**config.mk**
```make
export PLATFORM = ihp-sg13g2
export DESIGN_NAME = switch_debouncer
export DESIGN_NICKNAME = d
export VERILOG_FILES = /design/src/rtl/switch_debouncer.sv
export SDC_FILE = /design/constraint.sdc
export NUM_CORES = 1
export LEC_CHECK = 0
export ABC_AREA = 1
export BUFFER_PORTS_ARGS = -buffer_cell sg13g2_buf_2
export CORE_MARGIN = 20
export CORE_UTILIZATION = 56
export CTS_BUF_LIST = sg13g2_buf_4 sg13g2_buf_8
export CTS_CLUSTER_DIAMETER = 200
export DETAILED_ROUTE_END_ITERATION = 12
export HOLD_SLACK_MARGIN = 0.08
export PLACE_DENSITY = 0.79
export SYNTH_ARGS = -nofsm -noshare
export SYNTH_HDL_FRONTEND = slang
export SYNTH_SLANG_ARGS = --single-unit
export TNS_END_PERCENT = 50
```
**constraint.sdc**
```tcl
create_clock -name clk -period 1.2 [get_ports clk]
set_input_delay 0.24 -clock clk [delete_from_list [all_inputs] [get_ports clk]]
set_output_delay 0.24 -clock clk [all_outputs]
set_load 0.05 [all_outputs]
```
**src/rtl/switch_debouncer.sv**
```systemverilog
// Two-flop synchronizer plus per-bit debounce FSM for raw DIP-switch inputs.
// Presents a registered stable vector, a one-cycle change strobe with per-bit mask, and a busy flag.
module switch_debouncer #(
    parameter int               WIDTH           = 4,
    parameter int               DEBOUNCE_CYCLES = 200,
    parameter logic [WIDTH-1:0] RESET_VALUE     = '0
) (
    input  logic             clk,
    input  logic             reset,
    input  logic [WIDTH-1:0] sw_raw,
    output logic [WIDTH-1:0] sw_stable,
    output logic             changed,
    output logic [WIDTH-1:0] changed_mask,
    output logic             busy
);

    localparam int            CW      = (DEBOUNCE_CYCLES > 1) ? $clog2(DEBOUNCE_CYCLES) : 1;
    localparam logic [CW-1:0] CNT_MAX = CW'(DEBOUNCE_CYCLES - 1);
    localparam logic [CW-1:0] CNT_ONE = CW'(1);

    typedef enum logic {
        ST_STABLE,
        ST_COUNTING
    } deb_state_e;

    logic [WIDTH-1:0] sync1;
    logic [WIDTH-1:0] sync2;
    deb_state_e       state     [WIDTH];
    deb_state_e       state_nxt [WIDTH];
    logic [CW-1:0]    cnt       [WIDTH];
    logic [CW-1:0]    cnt_nxt   [WIDTH];
    logic [WIDTH-1:0] stable_nxt;
    logic [WIDTH-1:0] mask_nxt;
    logic             busy_nxt;

    always_comb begin
        // NOTE: every combinational output gets a default first so no path leaves it unassigned (no latch).
        stable_nxt = sw_stable;
        mask_nxt   = '0;
        busy_nxt   = 1'b0;
        for (int i = 0; i < WIDTH; i++) begin
            state_nxt[i] = state[i];
            cnt_nxt[i]   = cnt[i];
            case (state[i])
                ST_STABLE: begin
                    if (sync2[i] != sw_stable[i]) begin
                        cnt_nxt[i]   = CNT_ONE;
                        state_nxt[i] = ST_COUNTING;
                    end
                end
                ST_COUNTING: begin
                    if (sync2[i] == sw_stable[i]) begin
                        // Input bounced back before the window closed: discard the attempt.
                        cnt_nxt[i]   = '0;
                        state_nxt[i] = ST_STABLE;
                    end else if (cnt[i] == CNT_MAX) begin
                        stable_nxt[i] = sync2[i];
                        mask_nxt[i]   = 1'b1;
                        cnt_nxt[i]    = '0;
                        state_nxt[i]  = ST_STABLE;
                    end else begin
                        cnt_nxt[i] = cnt[i] + CNT_ONE;
                    end
                end
                default: begin
                    cnt_nxt[i]   = '0;
                    state_nxt[i] = ST_STABLE;
                end
            endcase
            busy_nxt = busy_nxt | (cnt_nxt[i] != '0);
        end
    end

    // NOTE: sequential state uses non-blocking assignments so all flops update from pre-edge values.
    always_ff @(posedge clk) begin
        if (!reset) begin
            sync1        <= RESET_VALUE;
            sync2        <= RESET_VALUE;
            sw_stable    <= RESET_VALUE;
            changed      <= 1'b0;
            changed_mask <= '0;
            busy         <= 1'b0;
            for (int i = 0; i < WIDTH; i++) begin
                state[i] <= ST_STABLE;
                cnt[i]   <= '0;
            end
        end else begin
            sync1        <= sw_raw;
            sync2        <= sync1;
            sw_stable    <= stable_nxt;
            changed_mask <= mask_nxt;
            changed      <= |mask_nxt;
            busy         <= busy_nxt;
            for (int i = 0; i < WIDTH; i++) begin
                state[i] <= state_nxt[i];
                cnt[i]   <= cnt_nxt[i];
            end
        end
    end

endmodule

```
**ihp-sg13g2_excerpts/config.mk**
```make
# Some lines of ihp-sg13g2/config.mk
# The design's config.mk overrides what is set with ?=.
export DONT_USE_CELLS += \
sg13g2_lgcp_1 \
sg13g2_sighold \
sg13g2_slgcp_1 \
sg13g2_dfrbp_2
export MIN_ROUTING_LAYER    ?= Metal2
export MAX_ROUTING_LAYER    ?= Metal5
```
**ihp-sg13g2_excerpts/tech.lef**
```lef
# Some lines of ihp-sg13g2/lef/sg13g2_tech.lef
LAYER Metal2
  TYPE ROUTING ;
  DIRECTION VERTICAL ;
  PITCH 0.48 ;
  WIDTH 0.20 ;
END Metal2
LAYER Metal3
  TYPE ROUTING ;
  DIRECTION HORIZONTAL ;
  PITCH 0.42 ;
  WIDTH 0.20 ;
END Metal3
LAYER Metal4
  TYPE ROUTING ;
  DIRECTION VERTICAL ;
  PITCH 0.48 ;
  WIDTH 0.20 ;
END Metal4
LAYER Metal5
  TYPE ROUTING ;
  DIRECTION HORIZONTAL ;
  PITCH 0.42 ;
  WIDTH 0.20 ;
END Metal5
# Some lines of ihp-sg13g2/lef/sg13g2_stdcell.lef
SITE CoreSite
  CLASS CORE ;
  SIZE 0.48 BY 3.78 ;
END CoreSite
```
**ihp-sg13g2_excerpts/setRC.tcl**
```tcl
# Some lines of ihp-sg13g2/setRC.tcl
# Resistance in kohm and capacitance in pF, per um of wire. Final timing uses extracted values instead.
set_layer_rc -layer Metal2 -resistance 2.53519E-03 -capacitance 1.69121E-04
set_layer_rc -layer Metal3 -resistance 1.54329E-03 -capacitance 1.82832E-04
set_layer_rc -layer Metal4 -resistance 6.31424E-04 -capacitance 1.66454E-04
set_layer_rc -layer Metal5 -resistance 6.84051E-04 -capacitance 8.57431E-05
set_wire_rc -signal -resistance 2.07259E-03 -capacitance 1.73072E-04
set_wire_rc -clock -resistance 2.48603E-03 -capacitance 1.44812E-04
```
**ihp-sg13g2_excerpts/cells.lib**
```liberty
/* Excerpt of the cell library that the flow read, with its values unchanged. It holds, for a
   selection of cell families, the type with the most instances after synthesis (run 1). Some cells
   of the worst setup path after synthesis (run 1) are included. Some of that path's arcs have their
   delay table, with only the index points near the path's slews and loads. Everything else is left
   out. */
/* ihp-sg13g2/lib/sg13g2_stdcell_typ_1p20V_25C.lib */
library (sg13g2_stdcell_typ_1p20V_25C) {
  delay_model : table_lookup;
  capacitive_load_unit (1,pf);
  leakage_power_unit : "1pW";
  time_unit : "1ns";
  voltage_unit : "1V";
  input_threshold_pct_fall : 50;
  input_threshold_pct_rise : 50;
  nom_temperature : 25;
  nom_voltage : 1.2;
  output_threshold_pct_fall : 50;
  output_threshold_pct_rise : 50;
  slew_lower_threshold_pct_fall : 20;
  slew_lower_threshold_pct_rise : 20;
  slew_upper_threshold_pct_fall : 80;
  slew_upper_threshold_pct_rise : 80;
  operating_conditions (sg13g2_stdcell_typ_1p20V_25C) {
    process : 1;
    temperature : 25;
    voltage : 1.2;
  }
  lu_table_template (TIMING_DELAY_7x7ds1) {
    variable_1 : input_net_transition;
    variable_2 : total_output_net_capacitance;
  }
  cell (sg13g2_a21oi_2) {
    area : 14.5152;
    pin (Y) {
      direction : "output";
      function : "!((A1*A2)+B1)";
      max_capacitance : 0.6;
      timing () {
        related_pin : "A1";
        timing_sense : negative_unate;
        timing_type : combinational;
        cell_fall (TIMING_DELAY_7x7ds1) {
          index_1 ("0.0186, 0.0966, 0.174");
          index_2 ("0.001, 0.0468");
          values ( \
            "0.0360945, 0.133629", \
            "0.0637239, 0.17566", \
            "0.0806653, 0.212489" \
          );
        }
      }
    }
    pin (A1) {
      direction : "input";
      capacitance : 0.00581304;
      rise_capacitance : 0.00575811;
      fall_capacitance : 0.00586796;
    }
    pin (A2) {
      direction : "input";
      capacitance : 0.00608028;
      rise_capacitance : 0.00617136;
      fall_capacitance : 0.0059892;
    }
    pin (B1) {
      direction : "input";
      capacitance : 0.00564011;
      rise_capacitance : 0.00578165;
      fall_capacitance : 0.00549856;
    }
  }
  cell (sg13g2_dfrbpq_1) {
    area : 48.9888;
    cell_leakage_power : 510.516;
    pin (Q) {
      direction : "output";
      function : "IQ";
      max_capacitance : 0.3;
      timing () {
        related_pin : "CLK";
        timing_sense : non_unate;
        timing_type : rising_edge;
        cell_rise (TIMING_DELAY_7x7ds1) {
          index_1 ("0.0186, 0.0966");
          index_2 ("0.0648, 0.108");
          values ( \
            "0.336742, 0.456284", \
            "0.374646, 0.494267" \
          );
        }
      }
    }
    pin (CLK) {
      direction : "input";
      capacitance : 0.00276968;
      rise_capacitance : 0.00296935;
      fall_capacitance : 0.00253673;
    }
    pin (D) {
      direction : "input";
      capacitance : 0.00141962;
      rise_capacitance : 0.00140953;
      fall_capacitance : 0.00142972;
    }
    pin (RESET_B) {
      direction : "input";
      capacitance : 0.00508666;
      rise_capacitance : 0.00509659;
      fall_capacitance : 0.00507838;
    }
    ff (IQ,IQN) {
      clear : "RESET_B'";
      clocked_on : "CLK";
      next_state : "D";
    }
  }
  cell (sg13g2_inv_1) {
    area : 5.4432;
    cell_leakage_power : 63.0032;
    pin (Y) {
      direction : "output";
      function : "!(A)";
      max_capacitance : 0.3;
    }
    pin (A) {
      direction : "input";
      capacitance : 0.00286745;
      rise_capacitance : 0.0029192;
      fall_capacitance : 0.00281571;
    }
  }
  cell (sg13g2_nand2_1) {
    area : 7.2576;
    cell_leakage_power : 81.2456;
    pin (Y) {
      direction : "output";
      function : "!(A*B)";
      max_capacitance : 0.3;
      timing () {
        related_pin : "A";
        timing_sense : negative_unate;
        timing_type : combinational;
        cell_fall (TIMING_DELAY_7x7ds1) {
          index_1 ("0.0186, 0.0966, 0.174");
          index_2 ("0.001, 0.0234, 0.039");
          values ( \
            "0.0301493, 0.124142, 0.187883", \
            "0.0529312, 0.165599, 0.230177", \
            "0.0657727, 0.201198, 0.27019" \
          );
        }
      }
    }
    pin (A) {
      direction : "input";
      capacitance : 0.00288593;
      rise_capacitance : 0.00292764;
      fall_capacitance : 0.00284422;
    }
    pin (B) {
      direction : "input";
      capacitance : 0.00297812;
      rise_capacitance : 0.00309603;
      fall_capacitance : 0.0028602;
    }
  }
  cell (sg13g2_nor2_1) {
    area : 7.2576;
    cell_leakage_power : 82.9235;
    pin (Y) {
      direction : "output";
      function : "!(A+B)";
      max_capacitance : 0.3;
      timing () {
        related_pin : "A";
        timing_sense : negative_unate;
        timing_type : combinational;
        cell_rise (TIMING_DELAY_7x7ds1) {
          index_1 ("0.0186, 0.0966, 0.174");
          index_2 ("0.001, 0.0234");
          values ( \
            "0.0419479, 0.172917", \
            "0.0656106, 0.20404", \
            "0.078468, 0.231196" \
          );
        }
      }
      timing () {
        related_pin : "B";
        timing_sense : negative_unate;
        timing_type : combinational;
        cell_rise (TIMING_DELAY_7x7ds1) {
          index_1 ("0.0186, 0.0966");
          index_2 ("0.001, 0.0234, 0.039");
          values ( \
            "0.0354437, 0.167884, 0.257977", \
            "0.0583183, 0.203188, 0.293381" \
          );
        }
      }
    }
    pin (A) {
      direction : "input";
      capacitance : 0.00304068;
      rise_capacitance : 0.00301218;
      fall_capacitance : 0.00306918;
    }
    pin (B) {
      direction : "input";
      capacitance : 0.00291906;
      rise_capacitance : 0.00299277;
      fall_capacitance : 0.00284534;
    }
  }
  cell (sg13g2_nor2_2) {
    area : 10.8864;
    pin (Y) {
      direction : "output";
      function : "!(A+B)";
      max_capacitance : 0.3;
      timing () {
        related_pin : "A";
        timing_sense : negative_unate;
        timing_type : combinational;
        cell_rise (TIMING_DELAY_7x7ds1) {
          index_1 ("0.0186, 0.0966");
          index_2 ("0.001, 0.0234");
          values ( \
            "0.0393946, 0.106203", \
            "0.0627281, 0.136898" \
          );
        }
      }
    }
    pin (A) {
      direction : "input";
      capacitance : 0.00580332;
      rise_capacitance : 0.0057576;
      fall_capacitance : 0.00584904;
    }
    pin (B) {
      direction : "input";
      capacitance : 0.00560432;
      rise_capacitance : 0.00575112;
      fall_capacitance : 0.00545751;
    }
  }
  cell (sg13g2_xnor2_1) {
    area : 14.5152;
    pin (Y) {
      direction : "output";
      function : "!(A^B)";
      max_capacitance : 0.3;
      timing () {
        related_pin : "A";
        timing_sense : non_unate;
        timing_type : combinational;
        cell_rise (TIMING_DELAY_7x7ds1) {
          index_1 ("0.0966, 0.174, 0.3294, 0.6408");
          index_2 ("0.001, 0.0234, 0.039");
          values ( \
            "0.0819378, 0.218583, 0.308879", \
            "0.0990472, 0.246367, 0.337443", \
            "0.12188, 0.295512, 0.392438", \
            "0.150674, 0.374493, 0.486539" \
          );
        }
      }
    }
    pin (A) {
      direction : "input";
      capacitance : 0.00562179;
      rise_capacitance : 0.00565498;
      fall_capacitance : 0.0055886;
    }
    pin (B) {
      direction : "input";
      capacitance : 0.00508831;
      rise_capacitance : 0.00510961;
      fall_capacitance : 0.00506701;
    }
  }
}
```
---- Word level (Yosys, flattened, before mapping) ----
Memory sizes are Yosys's and may differ from the RTL's.
Index checks and enable logic that the tools add are counted.
word-level totals
  register bits ........................... 18
  memory bits (writable) .................. 36
  output and inout port bits .............. 10
  logic and storage cells ................. 109
  memories ................................ 2
operators by class
  add/sub/neg operators ................... 4
  equal/unequal tests ..................... 12
  muxes and demuxes ....................... 54
  bitwise gates (word level) .............. 19
  reduce and logical (&&, ||, !) cells .... 9
memory list
  name   depth  bits a word  read ports  clocked after Yosys merged registers in  wr ports  RTL line  RTL
  cnt    4      8            4           0                                        4         30        logic [CW-1:0] cnt [WIDTH];
  state  4      1            4           0                                        4         28        deb_state_e state [WIDTH];
operators with widths
  kind                   number
  $mux W8                16
  $pmux W8 S2            4
  $add A8 B1 Y8 const B  4
  $eq A8 B8 Y1 const B   4
  $reduce_bool A8 Y1     4
  $mux W1                30
  $reduce_and A3 Y1      4
  $or A1 B1 Y1           11
  $not A1 Y1             8
  $pmux W1 S2            4
  $eq A1 B1 Y1           4
  $ne A1 B1 Y1           4
  $reduce_or A4 Y1       1

---- Depth between registers and ports, before layout ----
Gate-level depths: netlist (run 1).
  depth after elaboration ................. 8
  gate-level depth with buffers ........... 12

---- Least setup slack after synthesis (run 1) ----
No wires, ideal clock.
  kind .................................... register to register
  start ................................... register sw_stable[0]
  end ..................................... register busy
  data arrival time ....................... 1.133 ns
  slack ................................... -0.059 ns
  cell stages (with the launch flop) ...... 11
  path buffers ............................ 0
  clock period less this slack ............ 1.259 ns
  path through ............................ dfrbpq_1 -> xnor2_1 -> nor2_2 -> nor2_2 -> nor2_1 -> nor2_1 -> nand2_1 -> nor2_1 -> nand3_1 -> nor2_2 -> a21oi_2
on the way
  longest elaborated chain between the ends .. 7
  elaborated cells on any way between the ends .. 9
  those cells by class .................... eq/ne: 2; mux: 3; bitwise: 3; reduce/logical: 1
ends and longest elaborated chain
  item                                          RTL line  RTL
  from (decl)                                   11        output logic [WIDTH-1:0] sw_stable,
  from (signal assigned)                        90        sw_stable <= stable_nxt;
  $eq A1 B1 Y1 or $ne A1 B1 Y1 (tied branches)  52, 46
  $mux W8 (on tied branches)                    52, 46
  $pmux W8 S2 *                                 44        case (state[i])
  $reduce_bool A8 Y1 *                          70        busy_nxt = busy_nxt | (cnt_nxt[i] != '0);
  $or A1 B1 Y1 * (3 in series)                  70
  to (signal assigned)                          93        busy <= busy_nxt;
  to (decl)                                     14        output logic busy
Mark *: on every way between the ends. The rest lies on a longest branch, timed or not.
A chain may end at the register's enable or synchronous reset.

---- Use of the excerpt's cells after synthesis (run 1) ----
instances and area
  library cell      number  area (um^2)
  nand2_1           71      515.3
  nor2_1            59      428.2
  dfrbpq_1          54      2645.4
  inv_1             37      201.4
  nor2_2            15      163.3
  xnor2_1           5       72.6
  a21oi_2           1       14.5
  other types (19)  130     1271.9
  all cells         372     5312.6

---- Cell delays on the worst setup path before layout (run 1) ----
No wires, ideal clock.
launch
  kind .................................... register to register
  clock arrival at the launching flip-flop .. 0.0000 ns
arc by arc
  library cell  pins    edge in and out  slew at the input (ns)  load capacitance (pF)  arc delay (ns)  output arrival (ns)
  dfrbpq_1      CLK->Q  rise->rise       0.0000                  0.0649                 0.3281          0.3281
  xnor2_1       A->Y    rise->rise       0.2696                  0.0147                 0.2129          0.5410
  nor2_2        B->Y    rise->fall       0.1724                  0.0173                 0.0950          0.6360
  nor2_2        A->Y    fall->rise       0.0650                  0.0120                 0.0882          0.7242
  nor2_1        A->Y    rise->fall       0.0720                  0.0028                 0.0485          0.7727
  nor2_1        B->Y    fall->rise       0.0348                  0.0029                 0.0518          0.8245
  nand2_1       A->Y    rise->fall       0.0460                  0.0031                 0.0475          0.8720
  nor2_1        A->Y    fall->rise       0.0353                  0.0029                 0.0584          0.9303
  nand3_1       A->Y    rise->fall       0.0459                  0.0058                 0.0832          1.0135
  nor2_2        A->Y    fall->rise       0.0764                  0.0058                 0.0720          1.0856
  a21oi_2       A1->Y   rise->fall       0.0472                  0.0014                 0.0472          1.1328
at the end point
  data arrival time ....................... 1.1328 ns
  data required time ...................... 1.0739 ns
  slack ................................... -0.0589 ns

==> impl_metrics.tcl, run 1 <==
set metrics [dict create \
    final_cell_mix "62 x nand2_1, 54 x tiehi, 50 x nor2_1, 44 x dfrbpq_1, 42 x inv_1" \
    io_pins 16 \
    holdBufCountCts 0 \
    peakVddDrop_v 0.00965 \
    synth_top_area_share_pct 49.8 \
    drv_cap 0 \
    grt_pass1_vias 2452 \
    synth_area_leaders "dfrbpq_1 50%, nand2_1 9.7%, nor2_1 8.1%, inv_1 3.8%, nand3_1 3.1%" \
    ys.flop_type "dfrbpq_1" \
    grt_pass1_wl_um 13700 \
    startpoint_type "register" \
    slew_headroom_pct 90.4 \
    syn_to_final_growth_pct 20.0 \
    pwr-share-seq_pct 74.9 \
    routed_wl_um 8660 \
    final_cells 491 \
    drt_drc_violations_left 0 \
    die_x_um 137 \
    power_density_mw_per_mm2 516 \
    failed_checks "setup timing" \
    totalPowerFinal_mw 3.29 \
    start_util_pct 58.0 \
    drv_slew 0 \
    cts_sinks 54 \
    grt_usage_pct 6.31 \
    die_h_um 137 \
    setup_ws_ns -0.0128 \
    vias 2506 \
    syn_inst 372 \
    fin_nets 494 \
    clk_transition_reported_paths_ns 0.05 \
    yosysSeqAreaShare_pct 49.8 \
    ys_ff_latch 54 \
    hpwlAfterDp_um 6680 \
    p_int_mw 2.79 \
    critPathArrivalTime_ns 1.34 \
    gp_congestion 0.485 \
    synth_top_cell_by_area "dfrbpq_1" \
    power.switching_uw 500 \
    overflow 0 \
    cp_data_required_time_ns 1.32 \
    core_mm2 0.00916 \
    vias_per_cell 5.10 \
    timing.fmax_mhz 825 \
    switching_share_pct 15.2 \
    syn_avg_cell_area_um2 14.3 \
    cts.path.max_buffers 2 \
    tightest_slew_ns 0.241 \
    worstPathMaxFanout 3 \
    rsz0062_at_grt "true" \
    drtPass1Iterations 4 \
    clockRootBuffer "buf_4" \
    htree_levels 3 \
    cts_tree "built" \
    drv_fanout 0 \
    ys_types 26 \
    clock_latency_ns 0.23 \
    wl_per_cell_um 17.6 \
    finalSetupViolCount 1 \
    ys_warn_count 1 \
    drtIter0Drc 167 \
    layout-drive-gt1-share_pct 18.7 \
    post-place-cells 462 \
    numCtsBuffers 9 \
    crit_buf_inv 1 \
    port_buffers 15 \
    ant_nets 0 \
    antenna_cells_inserted 0 \
    combPwrFrac_pct 4.5 \
    critical_path_class "reg -> reg" \
    n_tap_cell 0 \
    cpLargestDelayFamily "simple AND/OR/NAND/NOR gates" \
    finalCritPeriodShare_pct 101 \
    crit_chain "nand2_2 > nor3_2 > nand2_2 > buf_2 > nand3_1 > nand2b_1 > nor2b_2 > nor2_2 > nand2b_1 > nor2_2 > a21oi_2" \
    hold_path_class "in -> reg" \
    fillerInstances 475 \
    p_clk_share_pct 20.7 \
    critPathMaxStageDelay_ns 0.21 \
    cp-end-kind "register" \
    die-area_mm2 0.0189 \
    slowest_stage "dfrbpq_2" \
    period_needed_ns 1.21 \
    skew_ns 0.00730 \
    rows 25 \
    run_status "complete, but fails checks" \
    antenna_found_initial 0 \
    hold_viol 0 \
    layout_commonest_cell "nand2_1" \
    netlist_area_mm2 0.00531 \
    grt_start_max_net_pins 9 \
    cellLeakagePower_nw 195 \
]
[synth_stat cells, types with 3 or more instances]
cell type / instances
nand2_1: 71
nor2_1: 59
dfrbpq_1: 54
inv_1: 37
nand3_1: 18
a21oi_1: 17
nor3_1: 16
nor2_2: 15
o21ai_1: 15
nand2b_1: 14
nand2_2: 12
nor2b_1: 10
xor2_1: 7
buf_1: 6
xnor2_1: 5
and2_1: 3
[final timing paths]
kind              slack, ns  depth (start not counted)       end  startpoint
setup / recovery      -0.01                         11      busy   cnt[2][1]
hold / removal         0.15                          3  sync1[3]   sw_raw[3]
setup reg to reg      -0.01                         11      busy   cnt[2][1]
hold reg to reg        0.26                          2  sync2[2]    sync1[2]
[cell families (layout without fill, tap and decap cells)]
group	count (synthesis)	after routing	share of synthesized area (%)
XOR/XNOR	12	12	3.28
flip-flops	54	54	49.8
other	1	54	0.137
AND/OR/NAND/NOR	229	229	36.4
AO/OA/AOI/OAI	33	33	5.74
buffers and inverters	43	109	4.61
[worst register-to-register path, stage by stage, from the launching register on]
cell	delay, ns
dfrbpq_2	0.21
nand2_2	0.09
nor3_2	0.14
nand2_2	0.08
buf_2	0.08
nand3_1	0.04
nand2b_1	0.09
nor2b_2	0.11
nor2_2	0.05
nand2b_1	0.07
nor2_2	0.08
a21oi_2	0.06
[sequential cells by signal, indices dropped and copies added, names as in the netlist]
register / count
busy: 1
changed: 1
changed_mask: 4
cnt: 32
state: 4
sw_stable: 4
sync1: 4
sync2: 4
[power by group through the flow]
stage / Combinational, mW / Sequential (mW) / Clock (mW)
CTS: 0.136 / 2.46 / 0.705
floorplan: 0.0889 / 2.50 / 0
global placement: 0.133 / 2.50 / 0
global route: 0.166 / 2.46 / 0.768
detailed placement: 0.135 / 2.50 / 0
finish: 0.147 / 2.46 / 0.680
[routing by layer]
layer | routed length (µm) | GRT usage (%)
Metal5 | 0 | 0
Metal4 | 246 | 0
Metal3 | 3740 | 10.2
Metal2 | 4680 | 15.6
[final cells by class]
cell class / count / area, µm² / area share, %
clock buffer: 9 / 131 / 2.05
clock inverter: 5 / 27.2 / 0.427
inverter: 37 / 201 / 3.16
multi-input combinational: 274 / 2500 / 39.3
sequential: 54 / 2660 / 41.8
tie: 54 / 392 / 6.15
timing repair buffer: 58 / 455 / 7.14
[stage by stage]
stage	hold WS (ns)	worst slack [ns]	TNS [ns]	area, µm²	utilization [%]
2_1_floorplan	0.241	0.0533	0	5700	-
5_1_grt	0.132	-0.115	-0.115	6370	69.6
6_report	0.147	-0.0128	-0.0128	6370	69.6
4_1_cts	0.135	0.000320	0	6220	67.8
3_3_place_gp	0.245	-0.0178	-0.0178	6000	65.5
3_5_place_dp	0.247	-0.0400	-0.0400	6000	65.5
[what timing repair did]
item | 4_1_cts | 5_1_grt
gates resized for setup | 9 | 20
endpoints found under the setup margin | 1 | 1
setup buffers | 3 | 12
pin swaps | 2 | 15
Power figures use the tool's default switching activity.
==> inputs of run 2 (changes only) <==
- REMOVE_ABC_BUFFERS: unset -> 1
- SETUP_SLACK_MARGIN: unset -> 0.5
==> run 2 against run 1 <==
  * The flow still finishes with violations (setup timing)
  * Clock power shrank 1%
  * Register-to-register slack worse by 0.04 ns
  * Clock skew rose by 0.0030 ns
  * Critical path type unchanged
  * Combinational power grew 46%
  * Sequential share of layout area is 4.4 points lower
  * Cell count is 9.4% higher
  * Non-clock buffer count is 49 higher
  * Highest routed layer unchanged
==> impl_metrics.tcl, run 2 (same netlist as run 1, synthesis figures left out) <==
set metrics [dict create \
    rows 25 \
    use_metal4_pct 0 \
    clk_transition_reported_paths_ns 0.05 \
    holdBufCountCts 0 \
    regMostFlops "cnt" \
    cts_tree "built" \
    drv_cap 0 \
    rsz0062_at_grt "true" \
    rrSetupSlack_ns -0.05 \
    io_pins 16 \
    cts_sinks 54 \
    cp-end-kind "register" \
    clockRootBuffer "buf_4" \
    slowest_stage "dfrbpq_2" \
    hold_viol 0 \
    hold_path_class "in -> reg" \
    antenna_found_initial 0 \
    critPathMaxStageDelay_ns 0.21 \
    use_metal2_pct 20.0 \
    routed_wl_um 10500 \
    period_needed_ns 1.25 \
    reg2reg_to "busy" \
    timing.fmax_mhz 798 \
    fin_nets 543 \
    placed_area_mm2 0.00600 \
    tightest_slew_ns 0.231 \
    gr-usage-metal3_pct 10.1 \
    grt_pass1_vias 2701 \
    drtPass1Iterations 4 \
    peakVddDrop_v 0.00401 \
    power_density_mw_per_mm2 469 \
    final_area_mm2 0.00716 \
    clock_latency_ns 0.25 \
    wl_per_cell_um 19.6 \
    hold_ws_ns 0.143 \
    hold_depth 3 \
    grt_usage_pct 7.21 \
    vias 2864 \
    antenna_cells_inserted 0 \
    setup_ws_ns -0.0528 \
    numCtsBuffers 9 \
    n_tap_cell 0 \
    critical_path_class "reg -> reg" \
    drt_drc_violations_left 0 \
    crit_chain "xor2_1 > nor2_1 > nor2_2 > nor2_1 > nor2_1 > nand2_1 > nor2_2 > nand3_1 > nor2_2 > a21oi_2" \
    run_status "complete, but fails checks" \
    worstPathMaxFanout 4 \
    drv_fanout 0 \
    start_util_pct 58.0 \
    ant_nets 0 \
    vias_per_cell 5.33 \
    port_buffers 15 \
    finalSetupViolCount 2 \
    grt_start_max_net_pins 9 \
    core_mm2 0.00916 \
    drtIter0Drc 211 \
    ff2ff_path_depth 10 \
    syn_to_final_growth_pct 34.7 \
    die_x_um 137 \
    gp_congestion 0.482 \
    die_h_um 137 \
    overflow 0 \
    min_to "sync1[2]" \
    failed_checks "setup timing" \
    critPathArrivalTime_ns 1.38 \
    finalCritPeriodShare_pct 104 \
    htree_levels 3 \
    fillerInstances 387 \
    final_core_util_pct 78.1 \
    slew_headroom_pct 90.8 \
    cp_data_required_time_ns 1.33 \
    drv_slew 0 \
    hpwlAfterDp_um 6700 \
    hp-start "sw_raw[2]" \
    layout-drive-gt1-share_pct 29.4 \
    worstReg2RegStart "sw_stable[0]" \
    cellLeakagePower_nw 172 \
    largest_reg_flops 32 \
    final_cell_mix "68 x buf_1, 54 x tiehi, 53 x nand2_1, 38 x nor2_1, 38 x dfrbpq_1" \
    die-area_mm2 0.0189 \
    layout_commonest_cell "buf_1" \
    grt_pass1_wl_um 15800 \
    pre_cts_slack_ns -0.0563 \
    grt.busiest_layer "Metal2" \
    skew_ns 0.0103 \
    startpoint_type "register" \
    cts.path.max_buffers 2 \
]
[run 2: cell types whose count changed in the layout (fill, tap and decap cells not counted), moves of 7 or more]
cell and change:
nor3_1 -7, nor2_1 -12, nor3_2 +7, buf_8 +12
buf_1 +29, nand2_2 +9, nand2_1 -9, nor2_2 +12
[run 2: stage by stage]
step / power (mW) / std cells / setup TNS [ns]
floorplan: 2.59 / 419 / -0.0765
global placement: 2.63 / 462 / -0.00753
detailed placement: 2.63 / 462 / -0.0563
CTS: 3.33 / 526 / 0
global route: 3.45 / 537 / -0.222
finish: 3.36 / 537 / -0.0619
[run 2: worst max-delay path by stage]
| stage | from | end | slack [ns] | depth (start not counted) |
|---|---|---|---|---|
| after floorplan | sw_stable[0] | busy | -0.08 | 10 |
| after global placement | sw_stable[2] | busy | -0.008 | 10 |
| after detailed placement | sw_stable[2] | busy | -0.06 | 10 |
| after CTS | sync2[1] | cnt[1][0] | 0.03 | 11 |
| after global routing | sw_stable[2] | busy | -0.14 | 10 |
| final | sw_stable[0] | busy | -0.05 | 10 |
[run 2: final cells by class]
cell class / count / area, µm² / share of cell area, %
Tie cell: 54 / 392 / 5.48
Timing Repair Buffer: 107 / 1060 / 14.9
Sequential cell: 54 / 2670 / 37.4
Clock inverter: 2 / 10.9 / 0.152
Clock buffer: 9 / 131 / 1.83
Inverter: 37 / 207 / 2.89
Multi-Input combinational cell: 274 / 2680 / 37.4
[run 2: layer usage]
layer,part of all wire (%),wire length (µm),vias up
Metal1,-,-,1493
Metal3,39,4080,107
Metal2,55,5840,1264
Metal4,6.0,632,0
Metal5,0,0,-
[run 2: repair_timing]
item | CTS | global route
setup buffers | 53 | 11
pin swaps | 29 | 47
endpoints found under the setup margin | 55 | 56
resized for setup | 51 | 69
[run 2: power breakdown]
group | internal [mW] | switching, mW | total (mW)
Combinational | 0.0858 | 0.129 | 0.215
Sequential | 2.46 | 0.0107 | 2.47
Clock | 0.282 | 0.390 | 0.672
[run 2: worst max-delay path: cells and delay by family (launching register included)]
family	cells	cell delay [ns]
AO/OA/AOI/OAI	1	0.05
XOR/XNOR	1	0.16
AND/OR/NAND/NOR	8	0.73
flip-flops	1	0.21
==> inputs of run 3 (changes only) <==
- ABC_AREA: 1 -> unset
- SKIP_CTS_REPAIR_TIMING: unset -> 1
==> run 3 against run 2 <==
  * The flow still finishes with violations (setup timing)
  * Sequential power barely moved
  * Worst setup slack got worse by 0.24 ns
  * Highest routed layer unchanged
  * Utilization rose by 1.5 points
  * Critical path type unchanged
  * Register-to-register slack got worse by 0.24 ns
  * Hold slack improved by 0.0092 ns
==> impl_metrics.tcl, run 3 <==
set metrics [dict create \
    run_status "complete, but fails checks" \
    failed_checks "setup timing" \
    hold_viol 0 \
    cellLeakagePower_nw 167 \
    n_tap_cell 0 \
    port_buffers 15 \
    peakVddDrop_v 0.00622 \
    rsz0062_at_grt "true" \
    synth_comb_area_leader "simple AND/OR/NAND/NOR gates" \
    setup_ws_ns -0.292 \
    wl_per_cell_um 21.8 \
    overflow 0 \
    synth_top_cell_by_area "dfrbpq_1" \
    slew_headroom_pct 89.8 \
    regMostFlops "cnt" \
    die-area_mm2 0.0194 \
    drv_fanout 0 \
    crit_chain "xor2_1 > buf_1 > nand2_2 > buf_1 > o21ai_1 > nor4_2 > nand4_1 > nor4_2 > a21oi_1" \
    layout-drive-gt1-share_pct 15.8 \
    hold_path_class "in -> reg" \
    largest_reg_flops 32 \
    finalSetupViolCount 8 \
    layout_commonest_cell "buf_1" \
    clockRootBuffer "buf_4" \
    syn_inst 361 \
    muxShareOfSynthArea_pct 0.328 \
    final_area_mm2 0.00744 \
    vias_per_cell 5.89 \
    routed_wl_um 11900 \
    timing.fmax_mhz 670 \
    ys.flop_type "dfrbpq_1" \
    drt_drc_violations_left 0 \
    drtIter0Drc 343 \
    synth_top_area_share_pct 47.9 \
    ys_types 29 \
    antenna_cells_inserted 0 \
    skew_ns 0.0106 \
    worstReg2RegStart "sw_stable[0]" \
    drt-metal2-wl_um 6400 \
    start_util_pct 59.1 \
    hold_ws_ns 0.153 \
    cts_sinks 54 \
    pre_cts_slack_ns -0.149 \
    grt_start_max_net_pins 9 \
    grt_pass1_wl_um 16500 \
    ys_warn_count 1 \
    synth_compound_area_share_pct 14.0 \
    antenna_found_initial 0 \
    synth_xor_area_share_pct 4.20 \
    synth.most_common_cell "dfrbpq_1" \
    post-place-cells 515 \
    rows 25 \
    placed_area_mm2 0.00668 \
    synthSimpleGateAreaFrac_pct 30.3 \
    startpoint_type "register" \
    worstSetupEndpoint "busy" \
    startpoint "sw_stable[0]" \
    grt_pass1_vias 2868 \
    netlist_top_cells_count "54 x dfrbpq_1, 45 x nor2_1, 34 x nand2_1" \
    rrSetupSlack_ns -0.29 \
    die_h_um 139 \
    numCtsBuffers 9 \
    power_density_mw_per_mm2 447 \
    gp_congestion 0.485 \
    period_needed_ns 1.49 \
    drv_cap 0 \
    cp-end-kind "register" \
    drtPass1Iterations 4 \
    core_mm2 0.00934 \
    tightest_slew_ns 0.256 \
    clock_latency_ns 0.24 \
    syn_to_final_growth_pct 34.6 \
    critPathMaxStageDelay_ns 0.20 \
    io_pins 16 \
    clk_transition_reported_paths_ns 0.06 \
    reg2reg_to "busy" \
    ff2ff_path_depth 9 \
    wl_metal4_um 877 \
    ant_nets 0 \
    die_x_um 139 \
    drv_slew 0 \
    fin_nets 555 \
    hpwlAfterDp_um 8080 \
    finalCritPeriodShare_pct 124 \
    yosysSeqAreaShare_pct 47.9 \
    vias 3234 \
    ys_ff_latch 54 \
    slowest_stage "dfrbpq_1" \
    critical_path_class "reg -> reg" \
    final_cells 549 \
    grt_usage_pct 7.44 \
    metal3_length_um 4670 \
    cts_tree "built" \
    cts.path.max_buffers 2 \
    cp_data_required_time_ns 1.32 \
    critPathArrivalTime_ns 1.62 \
    final_cell_mix "94 x buf_1, 54 x tiehi, 45 x dfrbpq_1, 40 x nor2_1" \
    synth_area_leaders "dfrbpq_1 48%, nor2_1 5.9%, o21ai_1 4.6%, nand2_1 4.5%, and2_1 4.1%" \
    syn_avg_cell_area_um2 15.3 \
    worstPathMaxFanout 6 \
    htree_levels 3 \
    netlist_area_mm2 0.00553 \
]
==> run 3: final cells by class <==
type	count	area (µm²)
multi-input combinational	280	2810
sequential	54	2660
fill	384	1910
timing repair buffer	140	1380
tie	54	392
clock buffer	9	131
inverter	10	54.4
clock inverter	2	10.9
==> run 3: critical path, delay by kind of cell (launching register included) <==
kind                      cells  cell delay (ns)
AOI/OAI and AO/OA             2             0.19
xor gates and xnor gates      1             0.15
buffers and inverters         2             0.22
and+or+nand+nor               4             0.60
DFF                           1             0.20
==> run 3: logic make-up after synthesis <==
logic type / count (synthesis)
other cells: 1
mux: 1
xor+xnor: 16
simple gates: 186
flops: 54
compound gates: 77
buf+inv: 26
==> run 3: how the worst min path moves through the flow <==
stage	slack (ns)	cells after the start	startpoint	end
2_1_floorplan	0.25	1	sync1[0]	sync2[0]
3_3_place_gp	0.25	1	sync1[1]	sync2[1]
3_5_place_dp	0.25	1	sync1[1]	sync2[1]
4_1_cts	0.14	2	sw_raw[0]	sync1[0]
5_1_grt	0.12	2	sw_raw[3]	sync1[3]
6_report	0.15	2	sw_raw[0]	sync1[0]
==> run 3: metrics by stage <==
stage / power (mW) / TNS (ns) / utilization (%)
after floorplan: 2.58 / -1.79 / -
after global placement: 2.64 / -0.0950 / 71.5
after detailed placement: 2.64 / -0.198 / 71.5
after CTS: 3.30 / -0.290 / 73.0
after global routing: 3.42 / -1.80 / 79.6
final: 3.33 / -0.626 / 79.6
==> run 3: metal layers <==
metal	vias up	share of wire [%]	track usage [%]
Metal1	1630	-	-
Metal3	164	39	11.3
Metal2	1440	54	19.4
Metal4	0	7.3	0.120
Metal5	-	0	0
==> run 3: where the power goes <==
part           switching, mW  internal (mW)
clock network          0.401          0.282
registers             0.0116           2.45
logic                  0.110         0.0669
total                  0.523           2.80
